`src/rtl/ivl_uvm_rr_arbiter.sv`:
```
// ivl_uvm_rr_arbiter
// Round-robin arbiter that grants one requester at a time. A grant ends when
// the owner drops its request or after a tenure of MAX_HOLD cycles. Every
// tenure is followed by at least one idle cycle. The search for the next owner
// starts just past the previous owner.
//
// Parameters
//   NUM_REQ  : number of requesters (2..16)
//   MAX_HOLD : maximum grant tenure in cycles (2..255)
// Ports
//   clk       in   sole clock, rising edge
//   rst_n     in   synchronous active-low reset
//   en        in   arbitration enable; gates new grants only
//   req       in   per-requester request, level-held for the tenure
//   gnt       out  registered grant vector, zero-or-one-hot
//   gnt_id    out  registered index of current/most recent owner
//   gnt_valid out  registered, high exactly when gnt is non-zero
//   timeout   out  registered one-cycle pulse on MAX_HOLD revocation
module ivl_uvm_rr_arbiter #(
  parameter int NUM_REQ  = 4,
  parameter int MAX_HOLD = 8
) (
  input  logic                       clk,
  input  logic                       rst_n,
  input  logic                       en,
  input  logic [NUM_REQ-1:0]         req,
  output logic [NUM_REQ-1:0]         gnt,
  output logic [$clog2(NUM_REQ)-1:0] gnt_id,
  output logic                       gnt_valid,
  output logic                       timeout
);

  localparam int IDW = $clog2(NUM_REQ);
  localparam int HCW = $clog2(MAX_HOLD);

  typedef enum logic {
    S_IDLE  = 1'b0,
    S_GRANT = 1'b1
  } state_t;

  state_t           r_state;
  logic [NUM_REQ-1:0] r_gnt;
  logic [IDW-1:0]   r_gnt_id;
  logic [IDW-1:0]   r_ptr;
  logic [HCW-1:0]   r_hold_cnt;
  logic             r_gnt_valid;
  logic             r_timeout;

  state_t           w_next_state;
  logic [NUM_REQ-1:0] w_gnt;
  logic [IDW-1:0]   w_gnt_id;
  logic [IDW-1:0]   w_ptr;
  logic [HCW-1:0]   w_hold_cnt;
  logic             w_timeout;
  logic             w_pick_found;
  logic [IDW-1:0]   w_pick_id;
  logic             w_hold_max;

  // Rotating priority search: first set request at or above r_ptr, wrapping.
  always_comb begin : pick_search
    int unsigned v_idx;
    w_pick_found = 1'b0;
    w_pick_id    = '0;
    v_idx        = 0;
    for (int unsigned i = 0; i < NUM_REQ; i++) begin
      v_idx = (int'(r_ptr) + i) % NUM_REQ;
      if (!w_pick_found && req[IDW'(v_idx)]) begin
        w_pick_found = 1'b1;
        w_pick_id    = IDW'(v_idx);
      end
    end
  end

  assign w_hold_max = (r_hold_cnt == HCW'(MAX_HOLD - 1));

  always_comb begin
    w_next_state = r_state;
    w_gnt        = '0;
    w_gnt_id     = r_gnt_id;
    w_ptr        = r_ptr;
    w_hold_cnt   = r_hold_cnt;
    w_timeout    = 1'b0;
    case (r_state)
      S_IDLE: begin
        if (en && w_pick_found) begin
          w_next_state = S_GRANT;
          w_gnt        = NUM_REQ'(1) << w_pick_id;
          w_gnt_id     = w_pick_id;
          w_ptr        = (w_pick_id == IDW'(NUM_REQ - 1)) ? '0 : w_pick_id + IDW'(1);
          w_hold_cnt   = '0;
        end
      end
      S_GRANT: begin
        w_hold_cnt = w_hold_max ? r_hold_cnt : r_hold_cnt + HCW'(1);
        // Release is checked first so a drop at the last cycle is not a timeout.
        if (!req[r_gnt_id]) begin
          w_next_state = S_IDLE;
        end else if (w_hold_max) begin
          w_next_state = S_IDLE;
          w_timeout    = 1'b1;
        end else begin
          w_gnt = r_gnt;
        end
      end
      default: w_next_state = S_IDLE;
    endcase
  end

  always_ff @(posedge clk) begin
    if (!rst_n) begin
      r_state     <= S_IDLE;
      r_gnt       <= '0;
      r_gnt_id    <= '0;
      r_ptr       <= '0;
      r_hold_cnt  <= '0;
      r_gnt_valid <= 1'b0;
      r_timeout   <= 1'b0;
    end else begin
      r_state     <= w_next_state;
      r_gnt       <= w_gnt;
      r_gnt_id    <= w_gnt_id;
      r_ptr       <= w_ptr;
      r_hold_cnt  <= w_hold_cnt;
      r_gnt_valid <= (w_next_state == S_GRANT);
      r_timeout   <= w_timeout;
    end
  end

  assign gnt       = r_gnt;
  assign gnt_id    = r_gnt_id;
  assign gnt_valid = r_gnt_valid;
  assign timeout   = r_timeout;

endmodule

```
`config.mk`:
```
export PLATFORM = ihp-sg13g2
export DESIGN_NAME = ivl_uvm_rr_arbiter
export DESIGN_NICKNAME = d
export VERILOG_FILES = /design/src/rtl/ivl_uvm_rr_arbiter.sv
export SDC_FILE = /design/constraint.sdc
export NUM_CORES = 1
export LEC_CHECK = 0
export BUFFER_PORTS_ARGS = -buffer_cell sg13g2_buf_4
export CORE_AREA = 20 20 83 86
export DETAILED_ROUTE_END_ITERATION = 10
export DIE_AREA = 0 0 103 106
export GPL_TIMING_DRIVEN = 1
export PLACE_DENSITY = 0.53
export SETUP_SLACK_MARGIN = 0.5
export SYNTH_ARGS = -nofsm -noshare
export SYNTH_HDL_FRONTEND = slang
export SYNTH_SLANG_ARGS = --single-unit
```
`constraint.sdc`:
```
create_clock -name clk -period 1 [get_ports clk]
set_input_delay 0.2 -clock clk [delete_from_list [all_inputs] [get_ports clk]]
set_output_delay 0.2 -clock clk [all_outputs]
set_load 0.02 [all_outputs]
```
Yosys cells after proc, flatten, opt, wreduce, memory -nomap -nowiden:

Index checks and enable logic that the tools add are counted.

* eq/ne operators: 5
* mux-type cells: 31
* add/subtract/negate cells: 5
* bitwise gates (word level): 1
* reduce and logical (&&, ||, !) cells: 10
* shift-type cells: 1
* $lt $le $gt $ge: 5

Operators with widths (count)
* < comparator 2 x 3 -> 1 bit, second input constant: 5
* 2-to-1 mux 1 bit: 13
* 2-to-1 mux 4 bit: 3
* binary-select mux 1 bit (select 2 bit): 5
* 2-to-1 mux 2 bit: 5
* one-hot mux 4 bit (2 select lines): 1
* 2-to-1 mux 3 bit: 2
* one-hot mux 3 bit (2 select lines): 1
* adder 2 x 1 -> 2 bit, second input constant: 2
* adder 2 bit, second input constant: 2
* logical AND 1 bit: 4
* inequality test 2 bit, second input constant: 2
* AND reduction 2 bit: 2
* << shifter 1 x 2 -> 4 bit, first input constant: 1
* adder 3 x 1 -> 3 bit, second input constant: 1
* equality test 3 bit, second input constant: 1
* logical NOT 1 bit: 3
* inequality test 3 bit, second input constant: 1
* AND reduction 3 bit: 1
* equality test 2 bit, second input constant: 1
* one-hot mux 1 bit (2 select lines): 1
* NOT 1 bit: 1

* word-level logic and storage cells: 64
* output and inout port bits: 8
* register bits after elaboration: 13
* bits of input ports: 7

Depth between registers and ports, before layout:

Gate-level depths: netlist of run 1.

* depth in word-level cells: 15
* depth in mapped cells: 6
* mapped depth without buffers: 5

Worst setup path before layout of run 1:

No wires, ideal clock.

* path type: reg2reg
* start point: reg r_gnt_id[0] (netlist: gnt_id[0])
* end point: reg r_gnt[1] (netlist: gnt[1])
* cell stages (with the launch flop): 6
* buffers on the path: 0
* data required time: 0.884 ns
* data arrival time: 0.804 ns
* setup slack: 0.080 ns
* setup time: 0.116 ns
* period minus slack after synthesis: 0.920 ns
* path through: dfrbpq_1 mux4_1 and3_1 nand2_1 o21ai_1 and2_1

* longest elaborated chain between the ends: 4
* elaborated cells on any way between the ends: 5
* those cells by class: eq/ne: 1; mux: 4

Ends and longest elaborated chain
* from (decl): line 43 `logic [IDW-1:0] r_gnt_id;`
* from (signal assigned): line 121 `r_gnt_id <= w_gnt_id;`
* binary-select mux 1 bit (select 2 bit) *: line 96 `if (!req[r_gnt_id]) begin`
* 2-to-1 mux 1 bit (implied by the code) *: line 96
* 2-to-1 mux 4 bit: line 96
* one-hot mux 4 bit (2 select lines): line 83 `case (r_state)`
* to (signal assigned): line 120 `r_gnt <= w_gnt;`
* to (decl): line 42 `logic [NUM_REQ-1:0] r_gnt;`

Mark *: on every way between the ends. The rest lies on a longest branch, timed or not. The select of a mux whose other input is x is not followed.
A chain may end at the register's enable or synchronous reset.

Final worst setup path of run 1:

* start point: reg r_ptr[1]
* end point: reg r_gnt[1] (netlist: gnt[1])

* longest elaborated chain between the ends: 15
* elaborated cells on any way between the ends: 29
* those cells by class: add/sub: 3; shift: 1; mux: 18; reduce/logical: 7

Ends and longest elaborated chain
* from (decl): line 44 `logic [IDW-1:0] r_ptr;`
* from (signal assigned): line 122 `r_ptr <= w_ptr;`
* branches (longest 13 deep; another with adder 2 x 1 -> 2 bit)
* 2-to-1 mux 4 bit *: line 85 `if (en && w_pick_found) begin`
* one-hot mux 4 bit (2 select lines) *: line 83

Mark *: on every way between the ends. The select of a mux whose other input is x is not followed.

==> out/qor.txt, run 1 <==
WL final: 2720 µm
LEAKAGE: 123 nW
RSZ-0062 raised after global routing: yes
Antenna-violating nets left: 0
Synth area leaders: dfrbpq_1 (51%), a21oi_1 (6.6%), o21ai_1 (5.8%)
Initial drt markers: 37
Mapped cell area: 0.00124 mm²
Slew @ Worst Pin: 0.196 ns
Total Power Consumption: 1.18 mW
Final worst path period need: 1.00 ns
H-tree depth: 1
Grt ovf: 0
Kind of critical path: reg -> reg
CTS Buf Count: 3
Max-fanout violation count: 0
Hold Crit Start: rst_n
Port buffer count: 14
Max_cap viols: 0
Pin count of the biggest net entering global routing: 9
Setup-failing EPs final: 2
Peak supply drop: 0.00550 V
Outcome: complete, but fails checks
WL/cell: 20.9 µm
Register area share after synthesis: 0.512
Die Y: 106 µm
GRT Overall Usage: 0.0374
Post-synth top area share: 0.512
Critical path depth: 5
Failing checks: negative setup slack
R2R cell count: 5
DRC Markers: 0
Crit path capture type: flop
Vias in the first global route: 704
Tap Cells: 0
#FFs+latches synth: 13
Slack of the critical path: -0.00371 ns
Clk slew on worst S/H paths: 0.08 ns
CP peak stage delay: 0.22 ns
P per Cell Area: 576 mW/mm²
Final hold slack: 0.191 ns
CP required: 1.06 ns
Final std cells w/o fill: 130
DP HPWL: 1870 µm
Worst r2r src: r_ptr[1]
Initial Util: 0.329
Post-placement cell area: 0.00157 mm²
Synth warn: 1
Fin. max-slew vios: 0
Root buffer cell: buf_2
Core ar.: 0.00377 mm²
HP Class: in -> reg
Startpoint Class: flop
Critical Path AT: 1.06 ns
Most frequent CP cell: o21ai_1
Crit-path max FO: 4
CTS tree: done
Share of cells above drive strength 1: 0.415
Clock buffer depth: 2
Reg-to-reg slack, setup: -0.004 ns
Cell variety after synth: 23
Slew HR: 0.922
Clk_skew: 0.00931 ns
Area leader, netlist: dfrbpq_1
Cells after Synth: 77
Placed insts: 106
Crit path max-delay cell type: dfrbpq_2
Crit-path leading delay family: compound AO/OA/AOI/OAI gates
Final GP Congestion: 0.491
Vias/cell: 5.23
Metal3 routed WL: 1020 µm
Drt first pass iters: 4
Area growth from synthesis to layout: 64.7%
Std cell rows: 16
Crit path buffers/inverters: 1
Antenna violations before repair: 0
CP Launch Point: r_ptr[1]
CP cell instances: buf_2 -> nor4_2 -> o21ai_1 -> o21ai_1 -> and2_1
Metal4 Wirelength: 122 µm
Vias: 680
Final hold vios: 0
First-pass GRT wire length: 4390 µm
IO Count: 15
FF-to-FF End: gnt[1]
Wl on Metal2: 1580 µm
Post-route clock period utilization: 1.00
N_diodes: 0
Die area: 0.0109 mm²
Worst setup path endpoint: gnt[1]
Clk sink count: 13
Design Area, Final: 0.00205 mm²
Die W: 103 µm
Syn Area/Cell: 16.1 µm²
FMAX: 996 MHz
Worst-skew pair later-pin latency: 0.18 ns
Worst slack, placed: -0.0249 ns
Final nets: 138
-- timing repair --
| item | CTS | global route |
|---|---|---|
| pin swaps | 14 | 13 |
| gates resized for setup | 25 | 20 |
| hold buffers | 0 | 0 |
| setup buffers | 16 | 4 |
| endpoints found under the setup margin | 21 | 21 |
-- cells in the mapped netlist, drive strengths merged --
| cell | n |
|---|---|
| a21oi | 9 |
| a221oi | 1 |
| a22oi | 1 |
| and2 | 3 |
| and3 | 1 |
| and4 | 1 |
| buf | 1 |
| dfrbpq | 13 |
| inv | 7 |
| mux4 | 1 |
| nand2 | 6 |
| nand2b | 4 |
| nand3 | 3 |
| nor2 | 6 |
| nor2b | 5 |
| nor3 | 2 |
| nor4 | 2 |
| o21ai | 8 |
| or2 | 1 |
| tiehi | 1 |
| xor2 | 1 |
-- cell type report --
| class | instances | area [µm²] |
|---|---|---|
| clock buffers | 3 | 27.2 |
| clock inverters | 1 | 5.44 |
| repair buffers | 38 | 604 |
| inverters | 7 | 39.9 |
| multi-input cells | 55 | 622 |
| flip-flops and latches | 13 | 653 |
| tie cells | 13 | 94.3 |
| fillers | 218 | 1730 |
-- cell families (layout without fill, tap and decap cells) --
logic type             Yosys count  count (layout)  synth area share
flip-flops                      13              13             0.512
XOR/XNOR                         1               1            0.0117
buffers and inverters            8              49            0.0423
AND/OR/NAND/NOR                 34              34             0.253
AO/OA/AOI/OAI                   19              19             0.144
multiplexers                     1               1            0.0307
other                            1              13           0.00584
-- worst min path at each step --
stage	endpoint	cells after the start
after floorplan	gnt_valid	2
after global placement	gnt[0]	2
after detailed placement	gnt[0]	2
after CTS	r_ptr[1]	3
after global routing	r_ptr[1]	3
final	r_ptr[1]	3
-- metrics by stage --
stage / utilization / setup TNS (ns)
3_5_place_dp: 0.416 / -0.0292
2_1_floorplan: - / 0
3_3_place_gp: 0.416 / 0
4_1_cts: 0.492 / 0
5_1_grt: 0.542 / -0.217
6_report: 0.542 / -0.00554
-- flip-flops by register name, indices dropped and copies added (netlist names) --
register and flops:
gnt_id 2, r_ptr 2, r_hold_cnt 3, gnt_valid 1
gnt 4, timeout 1
-- routing by layer --
metal / part of all wire / GRT usage / vias to the layer above
Metal1: - / - / 365
Metal2: 0.58 / 0.108 / 291
Metal3: 0.37 / 0.0504 / 24
Metal4: 0.045 / 0 / 0
Metal5: 0 / 0 / -
-- worst min-delay path, cell delays in order --
cell,delay [ns]
buf_4,0.08
o21ai_1,0.04
a21oi_1,0.03
-- power by group --
part	switching (mW)	total (mW)	internal, mW
registers	0.0182	0.755	0.737
clock network	0.108	0.172	0.0635
logic	0.104	0.252	0.148
total	0.230	1.18	0.948
-- placed cells by master (no fill, tap or decap), types with 3 or more instances in the layout --
cell type  Yosys  layout
inv_1          7       7
buf_2          0       7
buf_8          0      10
a21oi_1        9       4
nand3_1        3       3
nand2_1        6       5
a21oi_2        0       5
o21ai_1        8       8
buf_16         0       3
buf_4          1       6
nor2_2         0       4
dfrbpq_1      13       4
dfrbpq_2       0       9
nand2b_1       4       4
nor2b_1        4       3
tiehi          1      13
buf_1          0      15
(Power assumes the default switching activity.)
==> run 2, diff against run 1 <==
- CAP_MARGIN: not set -> 0
- CORE_AREA: 20 20 83 86 -> not set
- CORE_ASPECT_RATIO: not set -> 1.1
- CORE_MARGIN: not set -> 20
- CORE_UTILIZATION: not set -> 25
- DIE_AREA: 0 0 103 106 -> not set
- PLACE_DENSITY: 0.53 -> 0.44
==> run 2 against run 1 <==
  * The run now ends clean
  * Critical path type unchanged
  * Routed wire length fell by 8.1%
  * Sequential share of layout area rose by 2.9 points
  * Sequential power barely moved
==> out/qor.txt, run 2 (synthesized netlist as in run 1, its figures left out) <==
Worst-skew pair later-pin latency: 0.18 ns
Most frequent CP cell: o21ai_1
Switching part of the total: 0.196
Kind of critical path: reg -> reg
LEAKAGE: 176 nW
Clk pwr share: 0.155
Peak supply drop: 0.00270 V
WL final: 2500 µm
P per Cell Area: 607 mW/mm²
Crit path max-delay cell type: dfrbpq_2
CP cell instances: inv_2 -> buf_1 -> o21ai_1 -> a22oi_1 -> buf_8 -> nand2b_1 -> o21ai_1
Worst Hold Depth: 3
Antenna violations before repair: 0
Grt ovf: 0
Clock buffer depth: 2
Largest register FFs: 4
Vias: 650
Commonest non-fill, non-tap cell in the layout: buf_1
Share of cells above drive strength 1: 0.349
Metal3 routed WL: 1010 µm
Initial Util: 0.274
N_diodes: 0
FMAX: 1070 MHz
Sequential Power Share: 0.664
H-tree depth: 1
Placed insts: 108
Pin count of the biggest net entering global routing: 9
Area growth from synthesis to layout: 50.7%
GRT Overall Usage: 0.0310
Startpoint Class: flop
Max_cap viols: 0
Antenna-violating nets left: 0
CTS Buf Count: 3
Slew @ Worst Pin: 0.161 ns
HP Class: in -> reg
Die Y: 114 µm
Crit path buffers/inverters: 3
Port buffer count: 14
Crit path capture type: flop
P_sw: 0.223 mW
DP HPWL: 1960 µm
Final hold vios: 0
Combinational Power Share: 0.181
Std cell rows: 18
Clk sink count: 13
Final hold slack: 0.194 ns
Root buffer cell: buf_2
CP peak stage delay: 0.23 ns
Vias/cell: 5.16
Wl on Metal2: 1460 µm
R2R cell count: 7
Final std cells w/o fill: 126
RSZ-0062 raised after global routing: yes
Fin. max-slew vios: 0
DRC Markers: 0
Post-placement cell area: 0.00159 mm²
Critical Path AT: 0.98 ns
Clk slew on worst S/H paths: 0.09 ns
Die W: 107 µm
Vias in the first global route: 663
Max-fanout violation count: 0
Most frequent cells in the layout: buf_1 (14), tiehi (13), buf_8 (9), o21ai_1 (8), dfrbpq_2 (8)
Initial drt markers: 45
Final worst path period need: 0.936 ns
Final GP Congestion: 0.474
Outcome: finished clean
Die area: 0.0122 mm²
WL/cell: 19.9 µm
Core Util, Final: 0.412
Crit-path max FO: 6
IO Count: 15
Metal4 Wirelength: 34 µm
Core ar.: 0.00454 mm²
Clk_skew: 0.0114 ns
Slew HR: 0.936
CTS tree: done
Final nets: 134
Pint: 0.914 mW
Setup TNS: 0 ns
CP required: 1.04 ns
Design Area, Final: 0.00187 mm²
Crit-path leading delay family: compound AO/OA/AOI/OAI gates
First-pass GRT wire length: 4070 µm
Tap Cells: 0
Setup-failing EPs final: 0
Critical path depth: 7
Post-route clock period utilization: 0.936
Drt first pass iters: 4
[run 2: repair_timing]
action                                  4_1_cts  5_1_grt
pin swaps                                    10       11
setup buffers                                 9        5
endpoints found under the setup margin       21       21
hold buffers                                  0        0
resized for setup                            21        6
[run 2: final cells by class]
type,instances,area [µm²]
Clock buffer,3,27.2
Clock inverter,1,5.44
Fill cell,299,2670
Inverter,7,39.9
Multi-Input combinational cell,55,602
Sequential cell,13,651
Tie cell,13,94.3
Timing Repair Buffer,34,452
[run 2: per-layer routing]
layer   share of wire  global-route usage
Metal5              0                   0
Metal2           0.58              0.0834
Metal3           0.40              0.0453
Metal4          0.014                   0
[run 2: through the flow]
stage / total power [mW] / worst slack, ns
final: 1.14 / 0.0642
after global routing: 1.19 / 0.0102
after CTS: 1.13 / 0.0773
after detailed placement: 0.917 / -0.0569
after global placement: 0.916 / -0.0610
after floorplan: 0.853 / 0.130
[run 2: path summary, 6_finish.rpt]
check,endpoint,from,slack (ns)
worst max-delay path,gnt[0],r_ptr[0],0.06
worst min-delay path,r_hold_cnt[2],rst_n,0.19
worst max register to register,gnt[0],r_ptr[0],0.06
worst min register to register,r_hold_cnt[2],r_hold_cnt[2],0.34
[run 2: power by group through the flow]
| stage | registers [mW] | clock network, mW | logic [mW] |
|---|---|---|---|
| detailed placement | 0.767 | 0 | 0.150 |
| CTS | 0.754 | 0.186 | 0.187 |
| global placement | 0.767 | 0 | 0.149 |
| finish | 0.754 | 0.177 | 0.206 |
| floorplan | 0.769 | 0 | 0.0842 |
| global route | 0.755 | 0.208 | 0.224 |
[run 2: tightest hold or removal path, delay by kind of cell]
family,cells,cell delay [ns]
buf+inv,1,0.08
compound gates,1,0.03
simple gates,1,0.04
==> run 3, diff against run 2 <==
- CORE_ASPECT_RATIO: 1.1 -> not set
- CORE_UTILIZATION: 25 -> 30
- PLACE_DENSITY: 0.44 -> 0.51
==> run 3 against run 2 <==
  * Core utilization up 11 points
  * Clock skew down 0.0067 ns
  * Flip-flop and latch count unchanged
  * Setup slack better by 0.016 ns
  * Register-to-register slack better by 0.02 ns
  * Critical path type unchanged
  * Highest routed layer unchanged
  * Global-route usage up 0.20 points
==> out/qor.txt, run 3 (synthesized netlist as in run 1, its figures left out) <==
Clk slew on worst S/H paths: 0.08 ns
Post-placement cell area: 0.00160 mm²
H-tree depth: 1
Hold Crit Start: rst_n
LEAKAGE: 131 nW
N_diodes: 0
Final nets: 133
Clock buffer depth: 2
Share of cells above drive strength 1: 0.424
Max_cap viols: 0
Multi-input gate area: 608 µm²
Reg-to-reg slack, setup: 0.08 ns
First-pass GRT wire length: 3820 µm
IO Count: 15
Grt ovf: 0
Largest register FFs: 4
Setup TNS: 0 ns
RSZ-0062 raised after global routing: yes
Fin. max-slew vios: 0
P per Cell Area: 583 mW/mm²
DRC Markers: 0
Peak supply drop: 0.00306 V
Vias: 642
Initial Util: 0.322
Antenna violations before repair: 0
WL/cell: 19.9 µm
Worst-skew pair later-pin latency: 0.18 ns
Max-fanout violation count: 0
Die Y: 104 µm
CP required: 1.06 ns
Crit path capture type: flop
Final GP Congestion: 0.479
HP Class: in -> reg
Drt first pass iters: 4
Post-route clock period utilization: 0.920
Slew @ Worst Pin: 0.223 ns
Core ar.: 0.00386 mm²
Critical Path AT: 0.98 ns
Worst r2r src: r_ptr[0]
CP Launch Point: r_ptr[0]
DP HPWL: 1870 µm
Kind of critical path: reg -> reg
Die area: 0.0109 mm²
Outcome: finished clean
Antenna-violating nets left: 0
Die W: 104 µm
Std cell rows: 16
Initial drt markers: 15
Pin count of the biggest net entering global routing: 8
Root buffer cell: buf_2
Setup-failing EPs final: 0
Slew HR: 0.911
Tap Cells: 0
CTS Buf Count: 3
Port buffer count: 14
Sequential cell area: 653 µm²
CTS tree: done
Vias/cell: 5.14
Final worst path period need: 0.920 ns
Total Power Consumption: 1.17 mW
Clk_skew: 0.00464 ns
Filler Cells Inserted: 228
Design Area, Final: 0.00200 mm²
Clk sink count: 13
Area growth from synthesis to layout: 61.0%
Vias in the first global route: 632
Final hold vios: 0
Crit-path max FO: 5
WL final: 2490 µm
Most frequent cells in the layout: tiehi (13), buf_8 (13), dfrbpq_2 (9)
Startpoint Class: flop
FMAX: 1090 MHz
GRT Overall Usage: 0.0331
run 3: cell count changes in the layout (fill, tap and decap cells not counted), moves of 2 or more:
cell | before | now
buf_1 | 14 | 8
buf_16 | 0 | 2
buf_4 | 7 | 5
buf_8 | 9 | 13
nor2_1 | 6 | 3
nor2_2 | 0 | 3
run 3: final cells by class:
type | count | share of cell area
Tie cell | 13 | 0.0471
Multi-Input combinational cell | 55 | 0.304
Clock inverter | 1 | 0.00272
Timing Repair Buffer | 33 | 0.286
Sequential cell | 13 | 0.326
Clock buffer | 3 | 0.0136
Inverter | 7 | 0.0199
run 3: final timing paths:
check,end,cells after the start
worst max-delay path,gnt[2],7
worst min-delay path,gnt[1],2
worst max register to register,gnt[2],7
worst min register to register,r_hold_cnt[0],2
run 3: through the flow:
step	util	setup slack, ns	hold WS [ns]	instances
floorplan	-	0.130	0.285	89
detailed placement	0.414	-0.0460	0.294	107
global placement	0.414	-0.0626	0.303	107
global route	0.518	-0.00960	0.161	125
CTS	0.489	0.0717	0.176	122
finish	0.518	0.0798	0.183	125
run 3: metal layers:
layer,wire length (µm),GRT usage,vias up
Metal1,-,-,357
Metal2,1490,0.0896,279
Metal3,971,0.0482,6
Metal4,28,0,0
Metal5,0,0,-
run 3: critical path: stages, from the launching register on:
cell and delay [ns]:
dfrbpq_2 0.21, buf_2 0.08, nor2b_2 0.04, or2_1 0.10
a22oi_1 0.10, buf_2 0.12, nand3_1 0.07, a21oi_1 0.07
run 3: power breakdown:
| group | switching, mW | internal (mW) |
|---|---|---|
| sequential | 0.0185 | 0.737 |
| clock | 0.111 | 0.0635 |
| combinational | 0.0941 | 0.143 |
run 3: timing repair:
item / CTS / global route
resized for setup: 26 / 16
pin swaps: 7 / 10
hold buffers: 0 / 0
setup endpoints to repair: 21 / 21
setup buffers: 11 / 3
